### config.mk
export PLATFORM = ihp-sg13g2
export DESIGN_NAME = wb_regfile
export DESIGN_NICKNAME = d
export VERILOG_FILES = /design/src/rtl/wb_regfile.sv
export SDC_FILE = /design/constraint.sdc
export NUM_CORES = 2
export LEC_CHECK = 0
export ABC_AREA = 1
export BUFFER_PORTS_ARGS = -buffer_cell sg13g2_buf_2
export CORE_MARGIN = 18
export CORE_UTILIZATION = 45
export DETAILED_ROUTE_END_ITERATION = 7
export PLACE_DENSITY_LB_ADDON = 0.12
export SYNTH_ARGS = -nofsm -noshare
export SYNTH_HDL_FRONTEND = slang
export SYNTH_SLANG_ARGS = --single-unit
### constraint.sdc
create_clock -name clk -period 6.13 [get_ports clk]
set_input_delay 1.226 -clock clk [delete_from_list [all_inputs] [get_ports clk]]
set_output_delay 1.226 -clock clk [all_outputs]
set_load 0.03 [all_outputs]
### src/rtl/wb_regfile.sv
// wb_regfile: write-back select, 32x32 register file with write-through bypass, retired-instruction counter
//   clk, rst_n                  clock, asynchronous active-low reset
//   wb_valid                    MEM/WB holds a real instruction
//   ReadData, ALU_Result        write-back candidates
//   Write_Destination           destination register index
//   RegWrite, MemtoReg          write-back control
//   rs1_addr/rs2_addr           ID read addresses
//   rs1_data/rs2_data           combinational read data (bypassed)
//   wb_data, wb_we              selected write-back value and qualified enable
//   retire_count                retired-instruction counter
module wb_regfile #(
  parameter int DATA_W = 32,
  parameter int NREG   = 32,
  parameter int CNT_W  = 32
) (
  input  logic              clk,
  input  logic              rst_n,
  input  logic              wb_valid,
  input  logic [DATA_W-1:0] ReadData,
  input  logic [DATA_W-1:0] ALU_Result,
  input  logic [4:0]        Write_Destination,
  input  logic              RegWrite,
  input  logic              MemtoReg,
  input  logic [4:0]        rs1_addr,
  input  logic [4:0]        rs2_addr,
  output logic [DATA_W-1:0] rs1_data,
  output logic [DATA_W-1:0] rs2_data,
  output logic [DATA_W-1:0] wb_data,
  output logic              wb_we,
  output logic [CNT_W-1:0]  retire_count
);
  localparam logic [5:0] NR = 6'(NREG);
  logic [DATA_W-1:0] regs [NREG];
  logic [CNT_W-1:0]  cnt_q;
  logic              dst_ok;
  assign wb_data      = MemtoReg ? ReadData : ALU_Result;
  assign wb_we        = wb_valid & RegWrite & (Write_Destination != 5'd0);
  assign dst_ok       = {1'b0, Write_Destination} < NR;
  assign retire_count = cnt_q;
  always_ff @(posedge clk or negedge rst_n) begin
    if (!rst_n) begin
      for (int i = 0; i < NREG; i++) regs[i] <= '0;
      cnt_q <= '0;
    end else begin
      if (wb_we && dst_ok) regs[Write_Destination] <= wb_data;
      if (wb_valid) cnt_q <= cnt_q + CNT_W'(1);
    end
  end
  // r0 and unimplemented indices read 0 and never bypass; reset forces 0 so a
  // pending write-back cannot leak through the bypass while regs are held clear.
  function automatic logic [DATA_W-1:0] rd(input logic [4:0] a);
    return (!rst_n || a == 5'd0 || {1'b0, a} >= NR) ? '0 :
           (wb_we && a == Write_Destination) ? wb_data : regs[a];
  endfunction
  always_comb begin
    rs1_data = rd(rs1_addr);
    rs2_data = rd(rs2_addr);
  end
endmodule

# After elaboration in Yosys (flattened, before gate mapping)
# Cells that the tools add are included.
# W data, S select, Z words.
# op_classes
addsub,1
order_cmp,4
n_eq_ne,2
muxes,14
n_bitwise,5
reduce_logical,9
# ops
op,n
$bwmux W1024,1
$bmux W32 S5,2
$mux W32,10
$demux W32 S5,1
$add A32 B1 Y32 const B,1
$ge A6 B6 Y1 const B,3
$not A5 Y6,3
$eq A5 B5 Y1,2
$logic_not A5 Y1,2
$lt A6 B1 Y1 const B,1
$reduce_bool A5 Y1,1
$logic_and A1 B1 Y1,3
$and A1 B1 Y1,2
$logic_or A1 B1 Y1,2
$logic_not A1 Y1,1
# totals
reg_bits,1056
input_bits,84
out_inout_bits,129
word_cells,68

# Logic depth before layout (Yosys ltp)
# logic_depth
ltp_word,6
depth_mapped,15
depth_no_buf,12

# Worst setup path after synthesis
# OpenSTA, ideal clock, no wires.
# synth_timing
path_kind,input port to output port
startpoint,input rs1_addr[0]
endpoint,output rs1_data[9]
t_arrival_ns,2.741
required_time_ns,4.904
setup_slack_ns,2.163
cell_stages,12
n_path_buf,5
path_cell_list,buf_1 nor2_1 buf_1 inv_1 buf_1 buf_1 buf_1 o21ai_1 nor3_1 nand3b_1 nand3_1 a221oi_1
# synth_via
elab_chain_len,6
elab_cells_between_ends,10
classes_between,1 x eq/ne; 5 x mux; 1 x bitwise; 3 x reduce/logical
# synth_rtl
item,line_no,rtl
"start, declared",24,"input logic [4:0] rs1_addr,"
$not A5 Y6 (not written as such),53,(wb_we && a == Write_Destination) ? wb_data : regs[a];
$bmux W32 S5,53,
$mux W32 (not written as such) (2 in a row),53,
$mux W32,53,
$mux W32 (*),52,"return (!rst_n || a == 5'd0 || {1'b0, a} >= NR) ? '0 :"
"end, declared",26,"output logic [DATA_W-1:0] rs1_data,"
# Every way passes the cells marked *; elsewhere a longest branch is shown, timed or not. The select of a mux whose other input is x is not followed.

# Worst setup path in the final report
# layout_timing
startpoint,input rs1_addr[2]
endpoint,output rs1_data[8]
# The elaborated chain is that of the path after synthesis.

==> metrics.txt <==
most common cell in the netlist o21ai_1; Routed Antenna Nets 0; post-CTS setup buffer count 0; Final Skew 3.01 ps; IO buf count between 200 and 250; final period utilization 85.3%; final setup fails 0; max_cap viols 0; share of cells above drive strength 1 4.99%; overall power 19.4 mW; critical path arrival 4000 ps; WL final between 300,000 and 400,000 um; first-pass GRT wire length between 400,000 and 500,000 um; Avg WL per Cell roughly 40 um; initial antenna violation count 3; worst endpoint required time 4900 ps; Final GP Congestion 0.552; total iterations of the first detailed-routing run 5; total number of vias approximately 60,000; Antenna diodes 0; post-route cell area 118,000 sq um; Die Area 269,000 sq um; final cell count without fillers 8,330; clk buf depth 4; Seq/Total Area, Yosys 47.8%; Clk pin slew, worst setup/hold paths 20 ps; Pwr Density roughly 160 nW/um^2; top post-synthesis cells by area dfrbpq_1 48%, o21ai_1 17%, nand2_1 8.7%; tap cell count 0; Hold Fails Final Rpt 0; top cells by count, synth 1,934 x o21ai_1, 1,262 x nand2_1, 1,024 x dfrbpq_1; DRC Markers 0; IO Pins 213; Tmin final 5230 ps; Placed Instances 8,153; filler cell count in the final layout approximately 14,000; post-route setup TNS 0 ps; initial core utilization 45.3%; Nets 8,416; most frequent CP cell buf_1; Max VDD drop around 8 mV; Max Fclk 0.191 GHz; Hold Crit Class reg -> reg; Post-DP Area 110,000 sq um; Crit Path Class in -> out; cell area after synthesis approximately 100,000 sq um; clock root buffer buf_16; count of unique library cells instantiated by Yosys 29; Primary FF master, synth dfrbpq_1; H-tree lvl count 5; max-fanout violation count 1; Initial DRC Count 5,351; Avg Inst Size Synth 14.0 sq um; total congestion overflow 0; CTS tree done; slowest CP cell a221oi_1; vias in the first global route roughly 57,000; Synth top area share 47.8%; Die H 519 um; core area 232,000 sq um; cts repair resizes 0; crit path max fanout 8; Critical Path Start Type input pin; Post-Syn Instances around 7,500; Rows 127; Hold Buf Count CTS 0; Vias/cell 7.26; LEAKAGE 7690 nW; #FFs+latches synth 1,024; die width roughly 520 um; type of destination of the critical path output port; P&R area growth vs syn 12.3%; Max stage delay on crit path around 300 ps; Slew Viols, Final 0; CP Cell Sequence buf_2 -> buf_1 -> buf_1 -> buf_1 -> buf_1 -> buf_1 -> buf_1 -> buf_1 -> buf_1 -> a21oi_1 -> o21ai_1 -> nand3_1 -> nand3_1 -> nand3_1 -> a221oi_1 -> buf_2; half-perimeter wire length after placement 259,000 um; unrepaired setup endpoints after global routing false; Yosys warnings 1; Synth area leader dfrbpq_1; synthesized net count 7,601; max_slew headroom 55.0%; worst skew pair latency 420 ps; worst-margin pin slew 1130 ps; largest net degree at the start of global routing 17; gr usage total about 15%; Num CTS Buffers about 180; CTS Sinks 1,024; run status complete, but fails checks; failing checks max-fanout violations
## final timing paths
path / start / endpoint / slack [ps] / cells past startpoint
hold / removal: regs[260]$_DFFE_PN0P_ / regs[260]$_DFFE_PN0P_ / 280 / 2
setup / recovery: rs1_addr[2] / rs1_data[8] / 900 / 16
hold reg to reg: regs[260]$_DFFE_PN0P_ / regs[260]$_DFFE_PN0P_ / 280 / 2
max in group asynchronous: rst_n / regs[274]$_DFFE_PN0P_ / 2440 / 11
setup reg to reg: retire_count[0]$_DFFE_PN0P_ / retire_count[30]$_DFFE_PN0P_ / 3700 / 10
min in group asynchronous: rst_n / regs[865]$_DFFE_PN0P_ / 1140 / 1
## critical path, delay by kind of cell
kind	cells	cell delay, ps
buffers and inverters	10	2050
AOI/OAI and AO/OA	3	460
and+or+nand+nor	3	230
## per-layer routing
layer	GRT usage (%)	routed length, um	vias up
Metal2	34.5	147000	29300
Metal5	0.116	1260	-
Metal4	1.35	26800	99
Metal3	26.1	156000	3089
Metal1	-	-	28000
## stage by stage
stage	util (%)	worst slack, ps	hold slack, ps
after detailed placement	47.4	1040	281
final	50.8	901	285
after CTS	50.8	1030	289
after floorplan	-	2160	268
after global routing	50.8	835	298
after global placement	47.4	1080	277
## cells in the final DEF (no fill, tap or decap)
cell	n
xor2_1	14
xnor2_1	14
buf_2	232
a21oi_1	801
a21o_1	99
nand3_1	344
nand4_1	47
nand2_2	2
nand2b_1	150
or3_1	1
a221oi_1	111
or2_1	1
nor3_1	42
buf_4	1
a22oi_1	77
and3_1	5
nand2_1	1262
nand3b_1	28
buf_1	1201
nor4_1	7
nor2_1	169
nor2b_1	21
nor3_2	4
and2_1	19
o21ai_1	1934
mux2_1	9
dfrbpq_1	1024
inv_1	534
buf_16	177
## kinds of logic (layout without fill, tap and decap cells)
family,after synthesis,count (layout),share of synthesized area (%)
AO/OA/AOI/OAI,3022,3022,27.2
XOR/XNOR,28,28,0.388
buffers and inverters,1332,2145,8.48
flip-flops,1024,1024,47.8
multiplexers,9,9,0.156
AND/OR/NAND/NOR,2102,2102,16.0
## sequential cells by signal (all words and copies together) (netlist names)
signal / flops
regs: 992
retire_count: 32
## where the power goes
| part | switching, mW | internal, mW | total, mW |
|---|---|---|---|
| Clock | 2.19 | 4.20 | 6.40 |
| Sequential | 0.494 | 10.3 | 10.8 |
| Combinational | 1.44 | 0.711 | 2.15 |
| Total | 4.12 | 15.3 | 19.4 |
## layout make-up
class                           count  area (sq um)  area share (%)
Clock buffer                      177          8030            6.82
Sequential cell                  1024         50200            42.6
Multi-Input combinational cell   5161         45800            38.9
Timing Repair Buffer             1434         10800            9.20
Inverter                          534          2910            2.47
No activity file was read; power rests on OpenSTA's default activity.
